File: src/rtl/utmi_tx_buffer.sv
// UTMI transmit buffer: FIFO-backed word stream to PHY DataOut/TxValid, one register stage in each direction.
// Upstream is stalled only by a full FIFO; the PHY paces output with TxReady; an underrun aborts and flushes the packet.
module utmi_tx_buffer #(
  parameter int DW          = 8,
  parameter int DEPTH       = 16,
  parameter int START_LEVEL = 4,
  parameter int IPG         = 2
) (
  input  logic                     phy_clk_pad_i,
  input  logic                     phy_rst_i,
  input  logic                     wr_valid_i,
  output logic                     wr_ready_o,
  input  logic [DW-1:0]            wr_data_i,
  input  logic                     wr_last_i,
  input  logic                     wr_hi_i,
  output logic [DW-1:0]            DataOut_pad_o,
  output logic                     TxValid_pad_o,
  output logic                     TxValidH_pad_o,
  input  logic                     TxReady_pad_i,
  output logic                     busy_o,
  output logic                     underrun_o,
  output logic [$clog2(DEPTH):0]   level_o
);

  localparam int PW = $clog2(DEPTH);
  localparam int LW = PW + 1;
  localparam int EW = DW + 2;
  localparam int GW = $clog2(IPG + 1);

  typedef enum logic [1:0] {IDLE, SEND, FLUSH, GAP} state_t;

  state_t          state;
  logic [EW-1:0]   mem [DEPTH];
  logic [PW-1:0]   wrPtr, rdPtr;
  logic [LW-1:0]   count, pktCnt;
  logic [GW-1:0]   gapCnt;
  logic [EW-1:0]   head, wrEntry;
  logic            full, empty, wrEn, popEn, headLast, headHi, wrHiEff, outLast;

  assign full       = (count == LW'(DEPTH));
  assign empty      = (count == '0);
  assign wr_ready_o = !full && !phy_rst_i;
  assign wrEn       = wr_valid_i && wr_ready_o;
  // Non-last words always carry both bytes in 16-bit mode.
  assign wrHiEff    = (DW == 16) ? (wr_hi_i || !wr_last_i) : 1'b0;
  assign wrEntry    = {wrHiEff, wr_last_i, wr_data_i};
  assign head       = mem[rdPtr];
  assign headLast   = head[DW];
  assign headHi     = head[DW+1];
  assign busy_o     = (state != IDLE);
  assign level_o    = count;

  always_comb begin
    popEn = 1'b0;
    case (state)
      IDLE:    popEn = (count >= LW'(START_LEVEL)) || (pktCnt != '0);
      SEND:    popEn = TxReady_pad_i && !outLast && !empty;
      FLUSH:   popEn = !empty;
      default: popEn = 1'b0;
    endcase
  end

  always_ff @(posedge phy_clk_pad_i) begin
    if (wrEn) mem[wrPtr] <= wrEntry;
  end

  always_ff @(posedge phy_clk_pad_i) begin
    if (phy_rst_i) begin
      state          <= IDLE;
      wrPtr          <= '0;
      rdPtr          <= '0;
      count          <= '0;
      pktCnt         <= '0;
      gapCnt         <= '0;
      DataOut_pad_o  <= '0;
      outLast        <= 1'b0;
      TxValid_pad_o  <= 1'b0;
      TxValidH_pad_o <= 1'b0;
      underrun_o     <= 1'b0;
    end else begin
      underrun_o <= 1'b0;
      if (wrEn)  wrPtr <= wrPtr + PW'(1);
      if (popEn) rdPtr <= rdPtr + PW'(1);
      count  <= count + LW'(wrEn) - LW'(popEn);
      pktCnt <= pktCnt + LW'(wrEn && wr_last_i) - LW'(popEn && headLast);

      // Loads in IDLE and SEND go to the PHY; FLUSH pops are discarded.
      if (popEn && state != FLUSH) begin
        DataOut_pad_o  <= head[DW-1:0];
        outLast        <= headLast;
        TxValid_pad_o  <= 1'b1;
        TxValidH_pad_o <= (DW == 16) ? (!headLast || headHi) : 1'b0;
      end

      case (state)
        IDLE: if (popEn) state <= SEND;
        SEND: begin
          if (TxReady_pad_i) begin
            if (outLast) begin
              TxValid_pad_o  <= 1'b0;
              TxValidH_pad_o <= 1'b0;
              gapCnt         <= GW'(IPG);
              state          <= GAP;
            end else if (empty) begin
              TxValid_pad_o  <= 1'b0;
              TxValidH_pad_o <= 1'b0;
              underrun_o     <= 1'b1;
              state          <= FLUSH;
            end
          end
        end
        FLUSH: begin
          if (!empty && headLast) begin
            gapCnt <= GW'(IPG);
            state  <= GAP;
          end
        end
        GAP: begin
          gapCnt <= gapCnt - GW'(1);
          if (gapCnt <= GW'(1)) state <= IDLE;
        end
        default: state <= IDLE;
      endcase
    end
  end

endmodule

File: config.mk
export PLATFORM = asap7
export DESIGN_NAME = utmi_tx_buffer
export DESIGN_NICKNAME = d
export VERILOG_FILES = /design/src/rtl/utmi_tx_buffer.sv
export SDC_FILE = /design/constraint.sdc
export NUM_CORES = 1
export LEC_CHECK = 0
export BUFFER_PORTS_ARGS = -buffer_cell BUFx2_ASAP7_75t_R
export CAP_MARGIN = 20
export CORE_MARGIN = 3
export CORE_UTILIZATION = 65
export CORNER = TC
export CTS_CLUSTER_SIZE = 30
export DETAILED_ROUTE_END_ITERATION = 12
export PLACE_DENSITY = 0.83
export SLEW_MARGIN = 10
export SYNTH_ARGS = -nofsm -noshare
export SYNTH_HDL_FRONTEND = slang
export SYNTH_SLANG_ARGS = --single-unit
File: constraint.sdc
# times in ps, capacitances in fF
create_clock -name phy_clk_pad_i -period 1240 [get_ports phy_clk_pad_i]
set_input_delay 310 -clock phy_clk_pad_i [delete_from_list [all_inputs] [get_ports phy_clk_pad_i]]
set_output_delay 310 -clock phy_clk_pad_i [all_outputs]
set_load 0.5 [all_outputs]
# Word level (Yosys, flattened, before mapping)
# Memory sizes are Yosys's and may differ from the RTL's. A register that Yosys moved wholly into a read port is not among the register bits.
# Cells that the tools add are included.
# word_totals
regBits	34
ram_bits	144
output_inout_bits	18
wordCells	82
mem_count	1
# classes
add_sub_neg	7
n_lt_le_gt_ge	2
n_eq_ne	11
muxes	27
bitwise	2
n_reduce_logical	21
# mem_list
memory	depth	width	read_ports	rd_clocked_by_memory_dff	wr	line	rtl
mem	16	9	1	1	1	33	logic [EW-1:0] mem [DEPTH];
# op_table
op	count
two-way mux 2 bit	9
two-way mux 1 bit	13
!= test 2 bit, second input constant	6
adder 5 x 1 -> 5 bit	2
subtractor 5 x 1 -> 5 bit	2
adder 4 x 1 -> 4 bit, second input constant	2
logical AND 1 bit	8
two-way mux 4 bit	2
case mux 2 bit (4 select lines)	1
case mux 2 bit (3 select lines)	1
equality test 5 bit, second input constant	1
greater-or-equal comparator 5 x 3 -> 1 bit, second input constant	1
zero test 5 bit	1
AND reduction 5 bit	1
nonzero test 5 bit	1
equality test 2 bit, second input constant	2
zero test 1 bit	4
AND reduction 4 bit	1
OR reduction 4 bit	1
!= test 3 bit, second input constant	1
case mux 1 bit (3 select lines)	1
nonzero test 3 bit	1
equality test 2 x 1 -> 1 bit, second input constant	1
less-or-equal comparator 2 x 1 -> 1 bit, second input constant	1
5 further kinds	6

# Depth between registers and ports, before layout
# Gate-level depths: netlist of run 1.
# depth
depth_word	10
depth_mapped	13
ltp_nobuf	11

# Worst setup path after synthesis of run 1
# OpenSTA, ideal clock, no wires.
# synth_timing
path_type	in2out
start	input phy_rst_i
end	output wr_ready_o
arrival_ps	374.1
required_time_ps	930.0
slack_ps	555.9
stages	3
path_buffers	2
path_cell_list	BUFx3 BUFx4f AOI21x1
# synth_between
elab_chain_cells	2
# synth_lines
element	line	rtl
start: declaration	10	input logic phy_rst_i,
zero test 1 bit	42	assign wr_ready_o = !full && !phy_rst_i;
logical AND 1 bit	42	
end: declaration	12	output logic wr_ready_o,
# Every way passes these cells.

# Worst setup path in the final report of run 1
# Ends and elaborated chain as after synthesis.

==> impl_metrics.env, run 1 <==
export IMPL_slew_viol_final=32
export IMPL_min_path_type="register to register"
export IMPL_core_area_sq_um=188
export IMPL_hold_buffers=0
export IMPL_finalHoldViolCount=0
export IMPL_cts_setup_buffers=0
export IMPL_grt_pass1_vias=7229
export IMPL_worst_pin_slew_ps=337
export IMPL_finalSetupViolCount=0
export IMPL_yosysMostFrequentCell="DFFHQNx1"
export IMPL_synth_top_area_share_pct=41.8
export IMPL_holdWs_ps=59.5
export IMPL_yosysTopAreaCell="DFFHQNx1"
export IMPL_port_buffers=30
export IMPL_violations="max-slew violations"
export IMPL_cp_end_kind="output pin"
export IMPL_fp_dieW_um=20.0
export IMPL_grt_overflow_total=0
export IMPL_outcome="finished with violations"
export IMPL_syn_area_per_cell_sq_um=0.125
export IMPL_clockRootBuffer="BUFx4"
export IMPL_die_h_um=20.0
export IMPL_crit_chain="BUFx2 > AOI21x1 > BUFx2"
export IMPL_start_kind="input port"
export IMPL_clk_latency_ps=87
export IMPL_nets=1000
export IMPL_cts_tree="built"
export IMPL_synthCells=1013
export IMPL_routed_via_density=7.35
export IMPL_grt_pass1_wl_um=3530
export IMPL_rsz0062_at_grt="false"
export IMPL_diodes=0
export IMPL_synth_area_top_cells="DFFHQNx1 42%, AO21x1 9.8%, NOR2x1 9.4%"
export IMPL_relSlewSlack_pct=-5.21
export IMPL_cts_reportedPaths_clkPinSlew_ps=17
export IMPL_fmax_mhz=1400
export IMPL_cp_arrival_ps=404
export IMPL_cts_resized_gates=0
export IMPL_final_period_utilization_pct=57.6
export IMPL_cts_buffers=17
export IMPL_drt_pass1_iter_count=6
export IMPL_drive_gt1_share_pct=22.1
export IMPL_min_period_ps=714
export IMPL_start_util_pct=67.5
export IMPL_ys_flop_type="DFFHQNx1"
export IMPL_clock_sinks=182
export IMPL_fp_dieArea_sq_um=399
export IMPL_irDropWorstVdd_uv=1830
export IMPL_drt_wl_total_um=2210
export IMPL_synth_commonest_cells="182 x DFFHQNx1, 142 x AO21x1, 137 x NOR2x1"
export IMPL_syn_cell_area_sq_um=127
export IMPL_critPathMaxFanout=16
export IMPL_critPathMaxStageDelay_ps=46
export IMPL_async_reset_ff_share_pct=0
export IMPL_ys_seq_area_share_pct=41.8
export IMPL_areaGrowthSynthToFinish_pct=3.10
export IMPL_dp_hpwl_um=1440
export IMPL_final_antenna_net_count=0
export IMPL_ys_warn_count=1
export IMPL_leakagePower_nw=116
export IMPL_cpMostUsedCell="BUFx2"
export IMPL_io_pins=32
export IMPL_cts_htree_levels=4
export IMPL_core_rowCount=50
export IMPL_grt_max_degree=145
export IMPL_gp_congestion=0.546
export IMPL_ys_seq_elements=182
export IMPL_wire_per_inst_um=2.01
export IMPL_grt_usage_pct=6.62
export IMPL_crit_type="input port to output pin"
export IMPL_vias=8063
export IMPL_crit_required_ps=930
export IMPL_finalClockSkew_ps=6.75
export IMPL_drc=0
export IMPL_synth_cell_types=42
export IMPL_syn_nets=1029
export IMPL_finalSetupTns_ps=0
export IMPL_drt_initial_drc_count=254
export IMPL_slowest_stage="BUFx2"
export IMPL_clk_path_buf_depth=2
export IMPL_drv_cap=0
export IMPL_pwr_density_cell_nw_per_um2=4900
-- worst max-delay path: cells and delay by family --
| kind | cells | cell delay [ps] |
|---|---|---|
| AO/OA/AOI/OAI | 1 | 18 |
| buffers and inverters | 2 | 70 |
-- flip-flops by register name, indices dropped and copies added (netlist names), 2 cells and up, named ones only --
name	cells
DataOut_pad_o	8
mem	144
wrPtr	4
pktCnt	5
rdPtr	4
level_o	5
gapCnt	2
state	2
-- logic make-up (layout without fill, tap and decap cells) --
logic type	after synthesis	after routing	synth area share (%)
AOI/OAI and AO/OA	267	267	21.1
xor gates and xnor gates	13	13	1.65
adders and majority gates	2	2	0.322
buffers and inverters	189	173	9.44
DFF	182	182	41.8
and+or+nand+nor	360	360	25.6
-- routing by layer --
| metal | wire, um | track usage (%) | share of wire (%) |
|---|---|---|---|
| M6 | 1 | 0 | 0.045 |
| M7 | 0 | 0 | 0 |
| M2 | 899 | 15.8 | 41 |
| M3 | 1040 | 12.9 | 47 |
| M4 | 230 | 2.04 | 10 |
| M5 | 39 | 1.29 | 1.8 |
-- cell usage in the layout (no fill, tap or decap), types with 2 or more instances in the layout --
cell,n
INVx5,2
OA211x2,76
INVx1,108
AND4x2,2
OA33x2,2
NOR3x1,2
AND4x1,7
OR2x2,3
AND2x2,16
BUFx10,19
OA21x2,34
DFFHQNx1,181
OR3x1,46
BUFx2,30
FAx1,2
NOR2x1,137
XOR2x2,4
OAI22x1,2
XNOR2x2,8
AOI21x1,3
AO21x1,142
AND3x1,45
NAND2x1,88
BUFx4f,2
INVx6,2
OR4x1,4
INVx3,3
OR5x1,2
AND3x2,2
AO21x2,2
-- final cells by class --
class	instances	area [sq um]
multi-input combinational	642	61.9
fill	1001	57.2
sequential	182	53.1
inverter	109	4.78
clock buffer	23	4.65
tap	100	2.92
timing repair buffer	32	2.42
clock inverter	9	1.12
-- final timing paths --
| path | from | slack (ps) | endpoint | depth (start not counted) |
|---|---|---|---|---|
| worst max-delay path | phy_rst_i | 526 | wr_ready_o | 3 |
| worst max register to register | register | 678 | pktCnt[4] | 11 |
| worst min register to register | TxValidH_pad_o | 59 | TxValidH_pad_o | 2 |
| worst min-delay path | TxValidH_pad_o | 59 | TxValidH_pad_o | 2 |
-- power by group --
part | internal, W | switching [W]
clock | 0.0000817 | 0.0000685
combinational | 0.000129 | 0.000115
sequential | 0.000223 | 0.0000245
-- through the flow --
step	total power (W)	cells	util [%]	area, sq um	setup WS (ps)
floorplan	0.000478	1013	-	127	556
detailed placement	0.000497	1065	66.5	125	525
finish	0.000642	1097	69.6	131	526
CTS	0.000642	1097	69.6	131	525
global placement	0.000494	1065	66.5	125	525
global route	0.000661	1097	69.6	131	521
(Power assumes the default switching activity.)
==> run 2, diff against run 1 <==
ABC_AREA = 1   (was not set)
CORE_UTILIZATION = 56   (was 65)
PLACE_DENSITY = 0.76   (was 0.83)
clock period = 590 ps   (was 1240 ps; I/O delays follow)
==> run 2 against run 1 <==
  * The flow now finishes without violations
  * Die area grew 11%
  * Sequential power increased by 110%
  * Via count increased by 2.7%
  * Final area rose by 2.6%
  * Worst setup slack worse by 430 ps
  * Register-to-register slack worse by 580 ps
  * Wire length increased by 5.7%
  * Highest routed layer is now M5
  * Hold slack hardly changed
  * Largest power group is now combinational logic
==> impl_metrics.env, run 2 <==
export IMPL_outcome="complete, no violations"
export IMPL_syn_area_per_cell_sq_um=0.125
export IMPL_grt_usage_pct=6.40
export IMPL_grt_pass1_vias=7139
export IMPL_worst_pin_slew_ps=183
export IMPL_diodes=0
export IMPL_crit_chain="AND2x4 > AND3x1 > INVx2 > AOI21x1 > INVx1 > OAI21x1 > NOR2x1 > OA21x2 > FAx1 > INVx1 > AND2x2 > AO21x1 > AOI21x1 > OA21x2"
export IMPL_regToRegSetupSlack_ps=97
export IMPL_clk_path_buf_depth=2
export IMPL_final_antenna_net_count=0
export IMPL_cts_reportedPaths_clkPinSlew_ps=20
export IMPL_setup_worst_path_end="pktCnt[3]"
export IMPL_vias=8281
export IMPL_io_pins=32
export IMPL_irDropWorstVdd_uv=3310
export IMPL_cp_arrival_ps=566
export IMPL_finalSetupTns_ps=0
export IMPL_cpLargestDelayFamily="compound AO/OA/AOI/OAI gates"
export IMPL_r2r_start="level_o[1]"
export IMPL_crit_cells=14
export IMPL_dp_hpwl_um=1490
export IMPL_fp_dieArea_sq_um=442
export IMPL_cp_end_kind="register"
export IMPL_ys_seq_elements=182
export IMPL_fp_dieW_um=21.0
export IMPL_finalClockSkew_ps=6.23
export IMPL_ys_flop_type="DFFHQNx1"
export IMPL_utilization_pct=61.5
export IMPL_drt_initial_drc_count=140
export IMPL_die_h_um=21.0
export IMPL_syn_cell_area_sq_um=127
export IMPL_critPathMaxFanout=9
export IMPL_cp_num_buf_inv=3
export IMPL_rsz0062_at_grt="false"
export IMPL_nets=1020
export IMPL_hold_buffers=0
export IMPL_holdWs_ps=59.5
export IMPL_finalPower_w=0.00148
export IMPL_cts_htree_levels=4
export IMPL_largest_register_ffs=144
export IMPL_cts_setup_buffers=0
export IMPL_final_common_cell="AO21x1"
export IMPL_drt_wl_total_um=2330
export IMPL_ys_warn_count=1
export IMPL_areaGrowthSynthToFinish_pct=6.04
export IMPL_hold_depth=1
export IMPL_crit_required_ps=663
export IMPL_yosysTopAreaCell="DFFHQNx1"
export IMPL_timing_rr_end="pktCnt[3]"
export IMPL_core_rowCount=54
export IMPL_min_path_type="register to register"
export IMPL_ys_seq_area_share_pct=41.9
export IMPL_fillers=1170
export IMPL_drive_gt1_share_pct=19.7
export IMPL_gp_congestion=0.543
export IMPL_core_area_sq_um=218
export IMPL_grt_overflow_total=0
export IMPL_yosysMostFrequentCell="AO21x1"
export IMPL_clockRootBuffer="BUFx4"
export IMPL_reg2reg_depth=14
export IMPL_slew_viol_final=0
export IMPL_grt_pass1_wl_um=3660
export IMPL_cts_resized_gates=0
export IMPL_drc=0
export IMPL_fmax_mhz=2030
export IMPL_synth_area_top_cells="DFFHQNx1 42%, AO21x1 16%, NOR2x1 8.3%"
export IMPL_min_period_ps=493
export IMPL_multiInputGateArea_sq_um=63.6
export IMPL_start_util_pct=58.0
export IMPL_synthCells=1014
export IMPL_grt_max_degree=78
export IMPL_synth_cell_types=29
export IMPL_leakagePower_nw=114
export IMPL_worstSetupStartpoint="level_o[1]"
export IMPL_async_reset_ff_share_pct=0
export IMPL_finalHoldViolCount=0
export IMPL_hold_path_startpoint="gapCnt[1]"
export IMPL_cts_buffers=17
export IMPL_cts_tree="built"
export IMPL_crit_type="register to register"
export IMPL_drt_pass1_iter_count=4
export IMPL_final_cell_mix="230 x AO21x1, 181 x DFFHQNx1, 120 x NOR2x1, 92 x OA21x2"
export IMPL_synth_top_area_share_pct=41.9
export IMPL_routed_via_density=7.36
export IMPL_port_buffers=30
export IMPL_wire_per_inst_um=2.07
export IMPL_drv_cap=0
export IMPL_regArea_sq_um=53.1
export IMPL_clk_latency_ps=86
export IMPL_syn_nets=1030
export IMPL_critPathMaxStageDelay_ps=85
export IMPL_pwr_density_cell_nw_per_um2=11000
export IMPL_reg_top3="mem (144), DataOut_pad_o (8)"
export IMPL_start_kind="register"
export IMPL_final_period_utilization_pct=83.5
export IMPL_relSlewSlack_pct=42.8
export IMPL_clock_sinks=182
export IMPL_finalSetupViolCount=0
export IMPL_slowest_stage="DFFHQNx1"
export IMPL_top_register="mem"
export IMPL_synth_commonest_cells="230 x AO21x1, 182 x DFFHQNx1, 120 x NOR2x1"
==> run 2: cell count changes after synthesis, moves of 5 or more <==
cell | previous run | this run
OR3x1 | 46 | 10
XNOR2x2 | 8 | 0
INVx1 | 108 | 91
AOI21x1 | 3 | 39
AO21x1 | 142 | 230
BUFx3 | 19 | 12
AND3x1 | 45 | 12
OAI21x1 | 1 | 27
OA211x2 | 76 | 2
OA21x2 | 34 | 92
NOR2x1 | 137 | 120
NOR2x2 | 1 | 6
BUFx6f | 12 | 7
==> run 2: worst min-delay path by stage <==
stage | slack, ps | endpoint
after floorplan | 57 | gapCnt[1]
after global routing | 63 | underrun_o
after detailed placement | 59 | gapCnt[1]
final | 59 | gapCnt[1]
after global placement | 59 | gapCnt[1]
after CTS | 60 | gapCnt[1]
==> run 2: power by group <==
group | internal [W] | total (W) | switching [W]
clock | 0.000155 | 0.000320 | 0.000166
combinational | 0.000297 | 0.000645 | 0.000349
sequential | 0.000469 | 0.000516 | 0.0000470
==> run 2: cell type report <==
class / count / share of cell area (%)
Clock buffer: 18 / 2.84
Clock inverter: 14 / 2.49
Inverter: 93 / 3.06
Multi-Input combinational cell: 670 / 47.4
Sequential cell: 182 / 39.6
Tap cell: 108 / 2.35
Timing Repair Buffer: 40 / 2.32
==> run 2: cells by family after synthesis <==
group	synth area share, %
AO/OA/AOI/OAI	30.3
AND/OR/NAND/NOR	19.3
flip-flops	41.9
buffers and inverters	7.82
XOR/XNOR	0.380
adder cells (fa/ha/maj)	0.323
==> run 2: per-stage QoR <==
stage | area, sq um | instances | setup WS [ps]
after floorplan | 127 | 1014 | 128
after global placement | 127 | 1093 | 83.9
after detailed placement | 127 | 1093 | 78.2
after CTS | 134 | 1125 | 98.8
after global routing | 134 | 1125 | 81.8
final | 134 | 1125 | 97.1
==> run 2: routing by layer <==
metal	track usage [%]	vias up	wire (um)
M1	-	3319	-
M2	15.0	4546	945
M3	12.9	373	1150
M4	1.25	43	172
M5	1.68	0	64
M6	0	0	0
M7	0	-	0
==> run 3, diff against run 2 <==
ABC_AREA = 0   (was 1)
CORE_UTILIZATION = 62   (was 56)
PLACE_DENSITY = 0.8   (was 0.76)
clock period = 495 ps   (was 590 ps; I/O delays follow)
==> run 3 against run 2 <==
  * Cell count fell by 0.62%
  * Die area shrank 6.8%
  * Via count is 2.2% lower
  * Clock power up 39%
  * Wire length fell by 6.1%
  * Fmax is 11% higher
  * Combinational power decreased by 4.5%
  * Critical path type unchanged
  * Highest routed layer unchanged
==> impl_metrics.env, run 3 (synthesized netlist as in run 1, its figures left out) <==
export IMPL_outcome="complete, no violations"
export IMPL_start_kind="register"
export IMPL_cp_num_buf_inv=0
export IMPL_finalClockSkew_ps=6.63
export IMPL_cp_end_kind="register"
export IMPL_m4_length_um=189
export IMPL_hold_buffers=0
export IMPL_grt_pass1_wl_um=3520
export IMPL_finalSetupViolCount=0
export IMPL_top_register="mem"
export IMPL_leakagePower_nw=121
export IMPL_crit_type="register to register"
export IMPL_drt_pass1_iter_count=4
export IMPL_place_area_sq_um=127
export IMPL_grt_overflow_total=0
export IMPL_min_path_type="register to register"
export IMPL_finalSetupTns_ps=0
export IMPL_areaGrowthSynthToFinish_pct=5.22
export IMPL_final_period_utilization_pct=89.4
export IMPL_wire_per_inst_um=1.96
export IMPL_vias=8098
export IMPL_critPathMaxStageDelay_ps=101
export IMPL_cp_arrival_ps=514
export IMPL_clk_latency_ps=86
export IMPL_irDropWorstVdd_uv=4330
export IMPL_diodes=0
export IMPL_port_buffers=30
export IMPL_crit_chain="OA211x2 > OA33x2 > AND3x1 > XOR2x2 > AND2x2 > FAx1 > OR4x1 > OA21x2 > XOR2x2 > AND2x2"
export IMPL_cts_setup_buffers=0
export IMPL_grt_pass1_vias=7200
export IMPL_fin_area_sq_um=134
export IMPL_drc=0
export IMPL_largest_register_ffs=144
export IMPL_rsz0062_at_grt="false"
export IMPL_start_util_pct=63.4
export IMPL_io_pins=32
export IMPL_min_period_ps=442
export IMPL_gp_congestion=0.546
export IMPL_core_rowCount=52
export IMPL_cts_buffers=17
export IMPL_die_h_um=20.3
export IMPL_final_antenna_net_count=0
export IMPL_final_common_cell="DFFHQNx1"
export IMPL_drt_wl_total_um=2190
export IMPL_m3WireLength_um=1050
export IMPL_routed_via_density=7.24
export IMPL_cts_resized_gates=0
export IMPL_regToRegSetupSlack_ps=53
export IMPL_slowest_stage="DFFHQNx3"
export IMPL_fmax_mhz=2260
export IMPL_reg_top3="mem (144), DataOut_pad_o (8)"
export IMPL_drv_cap=0
export IMPL_finalHoldViolCount=0
export IMPL_crit_required_ps=567
export IMPL_clockRootBuffer="BUFx4"
export IMPL_drt_initial_drc_count=252
export IMPL_grt_usage_pct=6.44
export IMPL_final_cell_mix="181 x DFFHQNx1, 142 x AO21x1, 137 x NOR2x1, 108 x INVx1, 88 x NAND2x1"
export IMPL_cts_tree="built"
export IMPL_cts_reportedPaths_clkPinSlew_ps=17
export IMPL_holdWs_ps=59.6
export IMPL_dp_hpwl_um=1520
export IMPL_critPathMaxFanout=20
export IMPL_relSlewSlack_pct=46.5
export IMPL_utilization_pct=66.7
export IMPL_fp_dieW_um=20.3
export IMPL_core_area_sq_um=200
export IMPL_wl_m2_um=926
export IMPL_pwr_density_cell_nw_per_um2=12600
export IMPL_grt_max_degree=37
export IMPL_worst_pin_slew_ps=171
export IMPL_slew_viol_final=0
export IMPL_cpLargestDelayFamily="compound AO/OA/AOI/OAI gates"
export IMPL_clock_sinks=182
export IMPL_cts_htree_levels=4
export IMPL_finalPower_w=0.00169
export IMPL_nets=1018
export IMPL_fp_dieArea_sq_um=412
export IMPL_drive_gt1_share_pct=23.4
export IMPL_clk_path_buf_depth=2
==> run 3: layout make-up <==
class                      count  area, sq um
fill                        1080         66.6
multi-input combinational    642         61.9
sequential                   182         53.1
clock buffer                  28         6.49
inverter                     109         4.78
timing repair buffer          50         3.94
tap                          104         3.03
clock inverter                 3        0.335
==> run 3: worst reg2reg max path: stages (launching register included) <==
cell	delay, ps
DFFHQNx3	101
OA211x2	53
OA33x2	49
AND3x1	25
XOR2x2	32
AND2x2	21
FAx1	32
OR4x1	45
OA21x2	19
XOR2x2	33
AND2x2	19
==> run 3: layer usage <==
metal	vias to the layer above	GRT usage, %	part of all wire, %
M5	0	1.00	1.2
M6	0	0	0
M4	32	1.80	8.6
M2	4381	15.4	42
M1	3326	-	-
M3	359	12.8	48
M7	-	0	0
==> run 3: through the flow <==
step                setup WS, ps  instances
floorplan                   44.7       1013
global placement            29.8       1087
detailed placement          23.4       1087
CTS                         54.7       1118
global route                41.6       1118
finish                      52.6       1118
==> run 3: worst paths after layout <==
check                 start             end  cells after the start
max                register       pktCnt[4]                     10
min          TxValidH_pad_o  TxValidH_pad_o                      2
max reg2reg        register       pktCnt[4]                     10
min reg2reg  TxValidH_pad_o  TxValidH_pad_o                      2
==> run 3: power breakdown <==
part	leakage [nW]	total (W)	internal (W)	switching, W
Sequential	39.9	0.000625	0.000558	0.0000668
Clock	10.3	0.000445	0.000282	0.000163
Combinational	70.9	0.000616	0.000332	0.000283
